## src/rtl/freelist_rat_alloc_pkg.sv

```systemverilog
// ---------------------------------------------------------------------------
// fl_pkg: shared sizing, types and helpers for the physical-register free list.
//   SCALAR_WIDTH    dispatch/retire lanes per cycle
//   NUM_PR_ENTRIES  physical registers
//   NUM_AR_ENTRIES  architectural registers (tags 0..NUM_AR_ENTRIES-1 mapped at reset)
//   NUM_FL_ENTRIES  free-list slots
// ---------------------------------------------------------------------------
package fl_pkg;
    localparam int SCALAR_WIDTH   = 2;
    localparam int NUM_PR_ENTRIES = 64;
    localparam int NUM_AR_ENTRIES = 32;
    localparam int NUM_FL_ENTRIES = NUM_PR_ENTRIES - NUM_AR_ENTRIES;

    localparam int PR_W   = $clog2(NUM_PR_ENTRIES);
    localparam int FL_W   = $clog2(NUM_FL_ENTRIES);
    localparam int CNT_W  = FL_W + 1;
    localparam int FREE_W = $clog2(SCALAR_WIDTH) + 1;
    localparam int LANE_W = $clog2(SCALAR_WIDTH + 1);

    typedef logic [PR_W-1:0]   preg_idx_t;
    typedef logic [FL_W-1:0]   fl_idx_t;
    typedef logic [CNT_W-1:0]  fl_count_t;
    typedef logic [FREE_W-1:0] free_num_t;
    typedef logic [LANE_W-1:0] lane_cnt_t;

    function automatic lane_cnt_t popcount(input logic [SCALAR_WIDTH-1:0] v);
        lane_cnt_t n;
        n = '0;
        for (int i = 0; i < SCALAR_WIDTH; i++) n = n + lane_cnt_t'(v[i]);
        return n;
    endfunction

    // min(count, SCALAR_WIDTH)
    function automatic free_num_t clamp_free(input fl_count_t c);
        return (c >= fl_count_t'(SCALAR_WIDTH)) ? free_num_t'(SCALAR_WIDTH) : free_num_t'(c);
    endfunction
endpackage

```

## src/rtl/freelist_rat_alloc_if.sv

```systemverilog
// ---------------------------------------------------------------------------
// freelist_rat_alloc_if: dispatch / retire / rollback bundle of the free list.
//   slave  : the free list (takes requests, drives tags and status)
//   master : the rename/retire logic driving it
// ---------------------------------------------------------------------------
interface freelist_rat_alloc_if;
    import fl_pkg::*;

    logic [SCALAR_WIDTH-1:0] dispatch_req;
    logic [SCALAR_WIDTH-1:0] retire_en;
    preg_idx_t               retire_T_idx [SCALAR_WIDTH];
    logic                    rollback_en;
    fl_idx_t                 FL_rollback_idx;
    preg_idx_t               T_idx [SCALAR_WIDTH];
    fl_idx_t                 FL_idx [SCALAR_WIDTH];
    logic [SCALAR_WIDTH-1:0] T_valid;
    free_num_t               free_num;
    logic                    fl_error;

    modport slave (
        input  dispatch_req, retire_en, retire_T_idx, rollback_en, FL_rollback_idx,
        output T_idx, FL_idx, T_valid, free_num, fl_error
    );

    modport master (
        output dispatch_req, retire_en, retire_T_idx, rollback_en, FL_rollback_idx,
        input  T_idx, FL_idx, T_valid, free_num, fl_error
    );
endinterface

```

## src/rtl/freelist_rat_alloc_ptr_calc.sv

```systemverilog
// ---------------------------------------------------------------------------
// fl_ptr_calc: next-state head/tail/count of the circular free list.
//   head, tail, count    current pointers and occupancy
//   allocs, frees        tags handed out / returned this cycle
//   rollback_en/idx      rewind head to a recorded slot
//   head_next, tail_next, count_next
// Pointers wrap naturally at NUM_FL_ENTRIES (a power of two).
// ---------------------------------------------------------------------------
module fl_ptr_calc
    import fl_pkg::*;
(
    input  fl_idx_t   head,
    input  fl_idx_t   tail,
    input  fl_count_t count,
    input  lane_cnt_t allocs,
    input  lane_cnt_t frees,
    input  logic      rollback_en,
    input  fl_idx_t   rollback_idx,
    output fl_idx_t   head_next,
    output fl_idx_t   tail_next,
    output fl_count_t count_next
);
    fl_idx_t span;

    always_comb begin
        tail_next = tail + fl_idx_t'(frees);
        span      = tail_next - rollback_idx;
        if (rollback_en) begin
            // Everything from the rewound head up to the new tail is free again;
            // a zero span can only mean the whole ring is free.
            head_next  = rollback_idx;
            count_next = (span == '0) ? fl_count_t'(NUM_FL_ENTRIES) : fl_count_t'(span);
        end else begin
            head_next  = head + fl_idx_t'(allocs);
            count_next = count - fl_count_t'(allocs) + fl_count_t'(frees);
        end
    end
endmodule

```

## src/rtl/freelist_rat_alloc.sv

```systemverilog
// ---------------------------------------------------------------------------
// freelist_rat_alloc: circular free list of physical register tags.
//   clock, reset  system clock, synchronous active-high reset
//   bus (slave)   dispatch_req/T_idx/FL_idx/T_valid : same-cycle allocation
//                 retire_en/retire_T_idx            : tags returned at tail
//                 rollback_en/FL_rollback_idx       : rewind head to a slot
//                 free_num                          : registered min(count, lanes)
//                 fl_error                          : sticky protocol error
// Optional build macro FREELIST_ERR_CHECK_EN enables fl_error checking;
// without it fl_error is tied low.
// ---------------------------------------------------------------------------
module freelist_rat_alloc
    import fl_pkg::*;
(
    input  logic               clock,
    input  logic               reset,
    freelist_rat_alloc_if.slave bus
);
    preg_idx_t slots [NUM_FL_ENTRIES];
    fl_idx_t   head, tail, head_next, tail_next;
    fl_count_t count, count_next;
    free_num_t free_num_q;

    logic [SCALAR_WIDTH-1:0] t_valid;
    fl_idx_t                 rd_slot [SCALAR_WIDTH];
    fl_idx_t                 wr_slot [SCALAR_WIDTH];
    lane_cnt_t               allocs, frees;

    for (genvar w = 0; w < SCALAR_WIDTH; w++) begin : g_lane
        assign rd_slot[w]    = head + fl_idx_t'(w);
        assign bus.T_idx[w]  = slots[rd_slot[w]];
        assign bus.FL_idx[w] = rd_slot[w];
        assign t_valid[w]    = bus.dispatch_req[w] && (fl_count_t'(w) < count)
                               && !bus.rollback_en && !reset;
    end

    // Retiring lanes are packed at the tail in lane order.
    always_comb begin
        lane_cnt_t rank;
        rank = '0;
        for (int w = 0; w < SCALAR_WIDTH; w++) begin
            wr_slot[w] = tail + fl_idx_t'(rank);
            rank       = rank + lane_cnt_t'(bus.retire_en[w]);
        end
    end

    assign allocs       = popcount(t_valid);
    assign frees        = popcount(bus.retire_en);
    assign bus.T_valid  = t_valid;
    assign bus.free_num = free_num_q;

    fl_ptr_calc u_ptr_calc (
        .head        (head),
        .tail        (tail),
        .count       (count),
        .allocs      (allocs),
        .frees       (frees),
        .rollback_en (bus.rollback_en),
        .rollback_idx(bus.FL_rollback_idx),
        .head_next   (head_next),
        .tail_next   (tail_next),
        .count_next  (count_next)
    );

    always_ff @(posedge clock) begin
        if (reset) begin
            for (int i = 0; i < NUM_FL_ENTRIES; i++) slots[i] <= preg_idx_t'(NUM_AR_ENTRIES + i);
            head       <= '0;
            tail       <= '0;
            count      <= fl_count_t'(NUM_FL_ENTRIES);
            free_num_q <= free_num_t'(SCALAR_WIDTH);
        end else begin
            for (int w = 0; w < SCALAR_WIDTH; w++) begin
                if (bus.retire_en[w]) slots[wr_slot[w]] <= bus.retire_T_idx[w];
            end
            head       <= head_next;
            tail       <= tail_next;
            count      <= count_next;
            free_num_q <= clamp_free(count_next);
        end
    end

`ifdef FREELIST_ERR_CHECK_EN
    logic                  err_q;
    logic                  overflow, lane_gap, rb_bad;
    logic [SCALAR_WIDTH:0] req_ext;
    fl_idx_t               rb_off;

    // Requests must be a contiguous run from lane 0: r & (r+1) == 0.
    assign req_ext  = {1'b0, bus.dispatch_req};
    assign lane_gap = |(req_ext & (req_ext + 1'b1));
    assign overflow = (frees != '0) &&
                      ((count + fl_count_t'(frees)) > fl_count_t'(NUM_FL_ENTRIES));
    // Allocated slots run from tail for (N - count) entries; head itself is
    // a legal target (nothing to reclaim).
    assign rb_off   = bus.FL_rollback_idx - tail;
    assign rb_bad   = bus.rollback_en &&
                      (fl_count_t'(rb_off) > (fl_count_t'(NUM_FL_ENTRIES) - count));

    always_ff @(posedge clock) begin
        if (reset) err_q <= 1'b0;
        else       err_q <= err_q | overflow | lane_gap | rb_bad;
    end

    assign bus.fl_error = err_q;
`else
    assign bus.fl_error = 1'b0;
`endif
endmodule

```

## src/flat_wrapper.sv

```systemverilog
// flat-port wrapper written by rule: the top's interface ports become plain ports
module freelist_rat_alloc_flat import fl_pkg::*;
  (clock, reset, bus_dispatch_req, bus_retire_en, bus_retire_T_idx, bus_rollback_en, bus_FL_rollback_idx, bus_T_idx, bus_FL_idx, bus_T_valid, bus_free_num, bus_fl_error);
  freelist_rat_alloc_if bus_i ();
  input  logic clock;
  input  logic reset;
  input wire logic [$bits(bus_i.dispatch_req)-1:0] bus_dispatch_req;
  input wire logic [$bits(bus_i.retire_en)-1:0] bus_retire_en;
  input wire logic [$bits(bus_i.retire_T_idx)-1:0] bus_retire_T_idx;
  input wire logic [$bits(bus_i.rollback_en)-1:0] bus_rollback_en;
  input wire logic [$bits(bus_i.FL_rollback_idx)-1:0] bus_FL_rollback_idx;
  output wire logic [$bits(bus_i.T_idx)-1:0] bus_T_idx;
  output wire logic [$bits(bus_i.FL_idx)-1:0] bus_FL_idx;
  output wire logic [$bits(bus_i.T_valid)-1:0] bus_T_valid;
  output wire logic [$bits(bus_i.free_num)-1:0] bus_free_num;
  output wire logic [$bits(bus_i.fl_error)-1:0] bus_fl_error;
  assign bus_i.dispatch_req = bus_dispatch_req;
  assign bus_i.retire_en = bus_retire_en;
  assign bus_i.retire_T_idx = {>>{bus_retire_T_idx}};
  assign bus_i.rollback_en = bus_rollback_en;
  assign bus_i.FL_rollback_idx = bus_FL_rollback_idx;
  assign bus_T_idx = {>>{bus_i.T_idx}};
  assign bus_FL_idx = {>>{bus_i.FL_idx}};
  assign bus_T_valid = bus_i.T_valid;
  assign bus_free_num = bus_i.free_num;
  assign bus_fl_error = bus_i.fl_error;
  freelist_rat_alloc u_core (.clock(clock), .reset(reset), .bus(bus_i));
endmodule
```

## config.mk

```make
export PLATFORM = ihp-sg13g2
export DESIGN_NAME = freelist_rat_alloc_flat
export DESIGN_NICKNAME = d
export VERILOG_FILES = /design/src/rtl/freelist_rat_alloc_pkg.sv /design/src/rtl/freelist_rat_alloc_if.sv /design/src/rtl/freelist_rat_alloc_ptr_calc.sv /design/src/rtl/freelist_rat_alloc.sv /design/src/flat_wrapper.sv
export SDC_FILE = /design/constraint.sdc
export NUM_CORES = 1
export LEC_CHECK = 0
export BUFFER_PORTS_ARGS = -buffer_cell sg13g2_buf_2
export CAP_MARGIN = 20
export CORE_AREA = 18 18 274 277
export CTS_CLUSTER_DIAMETER = 30
export DETAILED_ROUTE_END_ITERATION = 8
export DIE_AREA = 0 0 292 295
export GPL_ROUTABILITY_DRIVEN = 0
export PLACE_DENSITY = 0.66
export SLEW_MARGIN = 25
export SYNTH_ARGS = -nofsm -noshare
export SYNTH_HDL_FRONTEND = slang
export SYNTH_SLANG_ARGS = --single-unit
export TNS_END_PERCENT = 100
```

## constraint.sdc

```tcl
create_clock -name clock -period 1.8 [get_ports clock]
set_input_delay 0.09 -clock clock [delete_from_list [all_inputs] [get_ports clock]]
set_output_delay 0.09 -clock clock [all_outputs]
set_load 0.01 [all_outputs]
```

==> flow_metrics.py, run 1 <==
metrics = {
    "timing": {
        "fin_crit_sh": 1.03,
        "drv_slew": 0,
        "worst_slew_pin_slew_ns": 0.491,
        "rsz0062_at_grt": "true",
        "maxSlewHeadroom": 0.804,
        "postLayoutSetupSlackWorst_ns": -0.0594,
        "drv_fanout": 1,
        "hold_slack_ns": 0.0174,
        "skew_ns": 0.0118,
        "fmax_mhz": 538,
        "setup_viol_count_final": 5,
        "hold_viol_final": 0,
        "period_minus_slack_ns": 1.86,
        "setup_tns_ns": -0.164,
    },
    "clocking": {
        "clk_path_buf_depth": 3,
        "htree_num_levels": 4,
        "clkLatencyLatePin_ns": 0.40,
        "clock-sinks": 210,
        "cts_tree": "done",
        "cts-root-buf": "buf_8",
        "clk_pin_slew_worst_paths_ns": 0.02,
        "numCtsBuffers": 81,
    },
    "detailed_routing": {
        "wl_metal2_um": 34100,
        "wl_per_cell_um": 35.9,
        "finalWirelength_um": 69800,
        "vias": 13500,
        "first_pass_iters": 5,
        "drt-vias-per-instance": 6.95,
        "drcViolationCount": 0,
        "drtIter0Drc": 1309,
        "metal3WireLength_um": 30200,
        "antenna_left": 0,
        "route.metal4.wl_um": 5280,
    },
    "critical_path": {
        "r2r_slack_ns": 0.10,
        "crit_path_frequent_cell": "mux2_1",
        "cp-end-kind": "output pin",
        "r2r-end": "u_core.bus.free_num[1]",
        "start_kind": "register",
        "rr_worst_depth": 8,
        "cp.arrival_ns": 1.77,
        "max_stage_delay_ns": 0.28,
        "critPathBufInv": 3,
        "path_class": "reg2out",
        "rr_startpoint": "u_core.tail[0]",
        "cp_top_family": "multiplexers",
        "worstPathMaxFanout": 6,
        "required_ns": 1.71,
        "slowest_stage": "dfrbpq_2",
        "worstPathCellList": "buf_8 > buf_16 > mux4_1 > mux2_1 > o21ai_1 > a21oi_1 > mux2_1 > buf_2",
    },
    "logic_synthesis": {
        "ys_seq_area_frac": 0.398,
        "syn_avg_cell_area_um2": 17.2,
        "yosysTopAreaCellShare": 0.398,
        "yosys.area.top_type": "dfrbpq_1",
        "synth_ff_type": "dfrbpq_1",
        "syn-cell-area_mm2": 0.0259,
        "synth.top_cells.by_count": "nand2_1 (215), dfrbpq_1 (210), a221oi_1 (127)",
        "netlist_instances": 1502,
        "synth_area_leaders": "dfrbpq_1 (40%), mux4_1 (14%), a221oi_1 (7.1%), nand2_1 (6.0%), nor2b_1 (4.1%)",
        "yosysMostFrequentCell": "nand2_1",
        "synth_cell_types": 47,
        "ys_ff_latch": 210,
        "ys_warn_count": 1,
    },
    "die": {
        "start_util": 0.394,
        "io_pins": 51,
        "die_w_um": 292,
        "rows": 68,
        "n_tap_cell": 0,
        "dieArea_mm2": 0.0861,
        "core_area_mm2": 0.0656,
        "die_h_um": 295,
    },
    "pwr": {
        "ir_drop_v": 0.00907,
        "pwr-share-comb": 0.107,
        "p_int_w": 0.0140,
        "p_sw_frac": 0.196,
        "power.share.sequential": 0.358,
        "power.density_mw_per_mm2": 530,
        "net-switching-power_w": 0.00341,
        "p_leak_nw": 2300,
        "clkPwrFrac": 0.536,
    },
    "min_path": {
        "holdCritPathClass": "in2reg",
        "min_to": "u_core.slots[9][3]",
        "whs_path_depth": 3,
        "hold_start": "bus_retire_T_idx[9]",
    },
    "placement": {
        "place_ws_ns": 0.0576,
        "placed_area_mm2": 0.0277,
        "place_hpwl_um": 53500,
        "port_buffers": 49,
    },
    "global_route": {
        "antenna_found_initial": 0,
        "grt_max_degree": 17,
        "grt_pass1_wl_um": 102000,
        "grt_overflow": 0,
        "grt.total_usage": 0.105,
        "grt_pass1_vias": 13100,
    },
    "finish": {
        "syn_to_final_growth_pct": 26.9,
        "final_nets": 1929,
        "fillers": 3670,
        "diodes": 0,
        "drive_gt1_frac": 0.152,
        "fin_area_mm2": 0.0328,
    },
    "outcome": {
        "outcome": "complete, but fails checks",
        "violations": "max-fanout violations, negative setup slack",
    },
    "flow_run": {
        "cap_violations": 0,
    },
}
## cell families (layout without fill, tap and decap cells)
logic type      after synthesis  count (layout)  synth area share
compound gates              305             305             0.142
xor+xnor                     27              27            0.0152
buf+inv                     250             482            0.0851
flops                       210             210             0.398
mux                         126             126             0.163
other cells                   2             211          0.000561
simple gates                582             582             0.196
## sequential cells by signal, indices dropped and copies added (netlist names)
register             count
u_core.count             6
u_core.tail              5
u_core.bus.free_num      2
u_core.slots           192
u_core.head              5
## how the worst max path moves through the flow
| stage | startpoint | depth (start not counted) | end |
|---|---|---|---|
| finish | u_core.head[0] | 8 | bus_T_idx[2] |
| CTS | u_core.head[0] | 8 | bus_T_idx[2] |
| global placement | u_core.head[0] | 9 | bus_T_idx[2] |
| detailed placement | u_core.tail[0] | 8 | u_core.bus.free_num[0] |
| floorplan | u_core.count[3] | 10 | u_core.bus.free_num[0] |
| global route | u_core.head[0] | 8 | bus_T_idx[2] |
## cell type report
class	count	area (um^2)	share of cell area
clock inverter	30	189	0.00575
multi-input combinational	1040	13400	0.409
inverter	48	274	0.00834
tie	211	1530	0.0466
sequential	210	10300	0.313
timing repair buffer	313	3220	0.0981
clock buffer	91	3890	0.118
## tightest hold or removal path: cells and delay by family
kind,cells,cell delay (ns)
AOI/OAI and AO/OA,1,0.09
buffers and inverters,2,0.19
## layer usage
| metal | global-route usage | share of wire | up-vias |
|---|---|---|---|
| Metal2 | 0.261 | 0.49 | 6458 |
| Metal4 | 0.00706 | 0.076 | 24 |
| Metal5 | 0.000399 | 0.0029 | - |
| Metal1 | - | - | 6367 |
| Metal3 | 0.163 | 0.43 | 659 |
## layout by cell type (no fill, tap or decap), types with 7 or more instances in the layout
cell type / count
buf_2: 81
dlygate4sd3_1: 13
nor2_2: 10
or2_1: 8
a21oi_1: 32
nand2b_1: 15
nand2_1: 213
tiehi: 210
inv_2: 9
inv_1: 65
a22oi_1: 94
xor2_1: 7
mux4_1: 97
o21ai_1: 38
a21o_1: 8
nor3_1: 32
nor2_1: 93
buf_8: 36
dfrbpq_1: 207
and3_1: 7
nor2b_1: 113
a221oi_1: 127
nand3_1: 13
mux2_1: 25
buf_16: 85
and2_1: 14
xnor2_1: 20
nor3_2: 28
buf_1: 177
buf_4: 12
## metrics by stage
stage	total power (W)	util	instances
floorplan	0.00755	-	1711
global placement	0.00790	0.421	1785
detailed placement	0.00792	0.421	1785
CTS	0.0173	0.496	1934
global route	0.0178	0.500	1943
finish	0.0174	0.500	1943
## power groups by stage
stage / clock, W / sequential [W] / combinational [W]
after CTS: 0.00931 / 0.00622 / 0.00178
after global routing: 0.00957 / 0.00623 / 0.00197
after floorplan: 0 / 0.00620 / 0.00135
after global placement: 0 / 0.00625 / 0.00165
final: 0.00931 / 0.00622 / 0.00185
after detailed placement: 0 / 0.00625 / 0.00166
## what timing repair did
item                       in CTS  in global routing
setup endpoints to repair      12                 17
setup buffers                  15                  9
hold buffers                   13                  0
pin swaps                      13                 12
gates resized for setup        85                 28
hold endpoints to repair       21                  0
No activity file was read; power rests on OpenSTA's default activity.
==> inputs of run 2 (changes only) <==
--- a/config.mk
+++ b/config.mk
@@ -13,6 +13,7 @@
 export DIE_AREA = 0 0 292 295
 export GPL_ROUTABILITY_DRIVEN = 0
 export PLACE_DENSITY = 0.66
+export RECOVER_POWER = 50
 export SLEW_MARGIN = 25
 export SYNTH_ARGS = -nofsm -noshare
 export SYNTH_HDL_FRONTEND = slang
==> flow_metrics.py, run 2 (synthesized netlist as in run 1, its figures left out) <==
metrics = {
    "die": {
        "rows": 68,
        "dieArea_mm2": 0.0861,
        "io_pins": 51,
        "core_area_mm2": 0.0656,
        "die_h_um": 295,
        "n_tap_cell": 0,
        "die_w_um": 292,
        "start_util": 0.394,
    },
    "detailed_routing": {
        "drt-vias-per-instance": 6.94,
        "drtIter0Drc": 1368,
        "finalWirelength_um": 69700,
        "antenna_left": 0,
        "wl_per_cell_um": 35.9,
        "first_pass_iters": 5,
        "drcViolationCount": 0,
        "vias": 13500,
    },
    "global_route": {
        "grtUsagemetal4": 0.00706,
        "top_usage_layer": "Metal2",
        "grt_overflow": 0,
        "metal3_usage": 0.163,
        "grt_max_degree": 17,
        "grt.total_usage": 0.105,
        "antenna_found_initial": 0,
        "metal2_usage": 0.261,
        "grt_pass1_vias": 13100,
        "grt_pass1_wl_um": 102000,
    },
    "placement": {
        "port_buffers": 49,
        "placed_area_mm2": 0.0277,
        "place_hpwl_um": 53500,
        "place_ws_ns": 0.0576,
    },
    "outcome": {
        "outcome": "complete, but fails checks",
        "violations": "max-fanout violations, negative setup slack",
    },
    "timing": {
        "maxSlewHeadroom": 0.806,
        "fmax_mhz": 542,
        "drv_fanout": 1,
        "hold_viol_final": 0,
        "setup_viol_count_final": 5,
        "worst_slew_pin_slew_ns": 0.488,
        "fin_crit_sh": 1.02,
        "period_minus_slack_ns": 1.84,
        "drv_slew": 0,
        "postLayoutSetupSlackWorst_ns": -0.0447,
        "skew_ns": 0.0188,
        "rsz0062_at_grt": "true",
    },
    "finish": {
        "drive_gt1_frac": 0.141,
        "top_register": "u_core.slots",
        "final_common_cell": "nand2_1",
        "largest_reg_flops": 192,
        "final_nets": 1929,
        "diodes": 0,
        "syn_to_final_growth_pct": 26.7,
        "layout_common_cells": "nand2_1 (215), tiehi (210), dfrbpq_1 (207)",
        "fillers": 3682,
        "fin_area_mm2": 0.0328,
        "reg_top3": "u_core.slots (192), u_core.count (6)",
    },
    "critical_path": {
        "worstPathMaxFanout": 6,
        "r2r_slack_ns": 0.02,
        "required_ns": 1.71,
        "r2r-end": "u_core.slots[24][1]",
        "cp.arrival_ns": 1.75,
        "rr_startpoint": "u_core.tail[1]",
        "path_class": "reg2out",
        "start_kind": "register",
        "slowest_stage": "mux4_1",
        "rr_worst_depth": 8,
        "critPathBufInv": 3,
        "cp-end-kind": "output pin",
        "max_stage_delay_ns": 0.31,
        "worstPathCellList": "buf_8 > buf_8 > mux4_1 > mux4_1 > mux2_1 > buf_2",
        "cp_top_family": "multiplexers",
    },
    "clocking": {
        "numCtsBuffers": 81,
        "cts-root-buf": "buf_8",
        "clkLatencyLatePin_ns": 0.41,
        "clk_pin_slew_worst_paths_ns": 0.02,
        "clock-sinks": 210,
        "htree_num_levels": 4,
        "clk_path_buf_depth": 3,
        "cts_tree": "done",
    },
    "flow_run": {
        "cap_violations": 0,
    },
    "min_path": {
        "holdCritPathClass": "in2reg",
        "min_to": "u_core.slots[9][3]",
        "whs_path_depth": 3,
        "hold_start": "bus_retire_T_idx[9]",
    },
    "pwr": {
        "power.density_mw_per_mm2": 530,
        "ir_drop_v": 0.00902,
        "p_leak_nw": 2300,
    },
}
-- run 2: cell type report --
cell class              count  area [um^2]  share of cell area
inverters                  48          274             0.00836
clock buffers              91         3890               0.119
repair buffers            313         3200              0.0977
multi-input cells        1040        13400               0.408
clock inverters            30          189             0.00576
tie cells                 211         1530              0.0467
flip-flops and latches    210        10300               0.314
-- run 2: what timing repair did --
item,CTS,global route
setup buffers,15,9
pin swaps,13,12
gates resized for setup,85,28
setup endpoints to repair,12,17
endpoints found under the hold margin,21,0
hold buffers,13,0
-- run 2: per-stage QoR --
stage,power (W),utilization,setup TNS (ns),std cells,hold WS (ns)
2_1_floorplan,0.00755,-,0,1711,0.224
4_1_cts,0.0173,0.496,-0.158,1934,0.0126
5_1_grt,0.0178,0.499,-1.28,1943,0.0248
6_report,0.0174,0.499,-0.126,1943,0.0399
3_5_place_dp,0.00792,0.421,0,1785,0.277
3_3_place_gp,0.00790,0.421,0,1785,0.277
-- run 2: how the worst max path moves through the flow --
stage,end,from,cells after the start
floorplan,u_core.bus.free_num[0],u_core.count[3],10
global placement,bus_T_idx[2],u_core.head[0],9
detailed placement,u_core.bus.free_num[0],u_core.tail[0],8
CTS,bus_T_idx[2],u_core.head[0],8
global route,bus_T_idx[2],u_core.head[0],8
finish,bus_T_idx[11],u_core.head[0],6
-- run 2: worst reg2reg max path: cells and delay by family, from the launching register on --
kind	cells	stage delay, ns
compound gates	2	0.26
flops	1	0.25
buf+inv	2	0.60
simple gates	4	0.56
-- run 2: power by group --
part / internal (W) / switching (W)
sequential: 0.00613 / 0.0000921
combinational: 0.000902 / 0.000940
clock: 0.00694 / 0.00237
total: 0.0140 / 0.00340
-- run 2: routing by layer --
layer	wire length [um]	share of wire	vias up
Metal5	153	0.0022	-
Metal3	30400	0.44	669
Metal4	5530	0.079	13
Metal1	-	-	6369
Metal2	33600	0.48	6433
==> inputs of run 3 (changes only) <==
--- a/config.mk
+++ b/config.mk
@@ -13,8 +13,8 @@
 export DIE_AREA = 0 0 292 295
 export GPL_ROUTABILITY_DRIVEN = 0
 export PLACE_DENSITY = 0.66
-export RECOVER_POWER = 50
-export SLEW_MARGIN = 25
+export RECOVER_POWER = 25
+export SLEW_MARGIN = 20
 export SYNTH_ARGS = -nofsm -noshare
 export SYNTH_HDL_FRONTEND = slang
 export SYNTH_SLANG_ARGS = --single-unit
==> flow_metrics.py, run 3 (synthesized netlist as in run 1, its figures left out) <==
metrics = {
    "finish": {
        "largest_reg_flops": 192,
        "drive_gt1_frac": 0.142,
        "top_register": "u_core.slots",
        "final_common_cell": "nand2_1",
        "diodes": 0,
        "layout_common_cells": "nand2_1 (215), tiehi (210), dfrbpq_1 (207)",
        "syn_to_final_growth_pct": 26.7,
        "final_nets": 1929,
        "reg_top3": "u_core.slots (192), u_core.count (6)",
        "fin_area_mm2": 0.0328,
    },
    "outcome": {
        "outcome": "complete, but fails checks",
        "violations": "max-fanout violations, negative setup slack",
    },
    "detailed_routing": {
        "finalWirelength_um": 69800,
        "antenna_left": 0,
        "drtIter0Drc": 1324,
        "wl_per_cell_um": 35.9,
        "first_pass_iters": 5,
        "drcViolationCount": 0,
        "drt-vias-per-instance": 6.97,
        "vias": 13500,
    },
    "pwr": {
        "power.density_mw_per_mm2": 530,
        "p_total_w": 0.0174,
        "p_leak_nw": 2300,
        "ir_drop_v": 0.00902,
    },
    "clocking": {
        "cts_tree": "done",
        "cts-root-buf": "buf_8",
        "clk_path_buf_depth": 3,
        "clk_pin_slew_worst_paths_ns": 0.02,
        "numCtsBuffers": 81,
        "clock-sinks": 210,
        "clkLatencyLatePin_ns": 0.40,
        "htree_num_levels": 4,
    },
    "global_route": {
        "grt_pass1_vias": 13100,
        "grt_pass1_wl_um": 102000,
        "grt_overflow": 0,
        "grt_max_degree": 17,
        "antenna_found_initial": 0,
        "grt.total_usage": 0.105,
    },
    "placement": {
        "place_hpwl_um": 53500,
        "placed_area_mm2": 0.0277,
        "place_ws_ns": 0.0576,
        "port_buffers": 49,
    },
    "timing": {
        "skew_ns": 0.0115,
        "drv_fanout": 1,
        "fin_crit_sh": 1.03,
        "period_minus_slack_ns": 1.86,
        "drv_slew": 0,
        "setup_viol_count_final": 8,
        "worst_slew_pin_slew_ns": 0.500,
        "maxSlewHeadroom": 0.800,
        "fmax_mhz": 538,
        "postLayoutSetupSlackWorst_ns": -0.0590,
        "hold_viol_final": 0,
        "rsz0062_at_grt": "true",
    },
    "critical_path": {
        "required_ns": 1.71,
        "path_class": "reg2out",
        "cp-end-kind": "output pin",
        "slowest_stage": "dfrbpq_2",
        "start_kind": "register",
        "worstPathCellList": "buf_8 > buf_16 > mux4_1 > mux2_1 > o21ai_1 > a21oi_1 > mux2_1 > buf_2",
        "worstPathMaxFanout": 6,
        "max_stage_delay_ns": 0.28,
        "cp.arrival_ns": 1.77,
        "crit_path_frequent_cell": "mux2_1",
    },
    "die": {
        "rows": 68,
        "dieArea_mm2": 0.0861,
        "io_pins": 51,
        "n_tap_cell": 0,
        "core_area_mm2": 0.0656,
        "die_w_um": 292,
        "die_h_um": 295,
        "start_util": 0.394,
    },
    "min_path": {
        "holdCritPathClass": "in2reg",
    },
    "flow_run": {
        "cap_violations": 0,
    },
}
run 3: cell count changes in the layout (fill, tap and decap cells not counted):
cell	delta
buf_2	+1
nor2_2	+1
nor2_1	-1
buf_1	-1
run 3: metal layers:
metal   GRT usage  up-vias  share of wire  routed length, um
Metal1          -     6367              -                  -
Metal2      0.261     6495           0.48              33700
Metal3      0.163      671           0.44              30400
Metal4    0.00706       13          0.079               5540
Metal5   0.000399        -         0.0023                160
run 3: worst max-delay path, delay by kind of cell, from the launching register on:
kind / cells / cell delay, ns
multiplexers: 3 / 0.56
flip-flops: 1 / 0.28
buffers and inverters: 3 / 0.31
AO/OA/AOI/OAI: 2 / 0.23
run 3: what timing repair did:
action	4_1_cts	5_1_grt
resized for setup	85	28
hold endpoints to repair	21	0
pin swaps	13	12
hold buffers	13	0
setup endpoints to repair	12	17
setup buffers	15	9
run 3: cell type report:
type | instances | area, um^2
Clock buffer | 91 | 3890
Inverter | 48 | 274
Fill cell | 3681 | 32900
Multi-Input combinational cell | 1040 | 13400
Clock inverter | 30 | 189
Tie cell | 211 | 1530
Timing Repair Buffer | 313 | 3200
Sequential cell | 210 | 10300
run 3: worst paths after layout:
kind | start | to | slack [ns] | depth (start not counted)
worst max-delay path | u_core.head[0] | bus_T_idx[2] | -0.06 | 8
worst min-delay path | bus_retire_T_idx[9] | u_core.slots[9][3] | 0.03 | 3
worst max register to register | u_core.tail[1] | u_core.slots[24][1] | 0.04 | 8
worst min register to register | u_core.slots[5][4] | u_core.slots[5][4] | 0.28 | 2
run 3: power breakdown:
group          internal [W]  switching (W)
Clock               0.00694        0.00237
Sequential          0.00613      0.0000922
Combinational      0.000902       0.000942
Total                0.0140        0.00341
run 3: metrics by stage:
| stage | util | setup TNS (ns) | hold slack [ns] | cells |
|---|---|---|---|---|
| floorplan | - | 0 | 0.224 | 1711 |
| finish | 0.499 | -0.161 | 0.0323 | 1943 |
| detailed placement | 0.421 | 0 | 0.277 | 1785 |
| global placement | 0.421 | 0 | 0.277 | 1785 |
| CTS | 0.496 | -0.158 | 0.0126 | 1934 |
| global route | 0.499 | -1.28 | 0.0248 | 1943 |
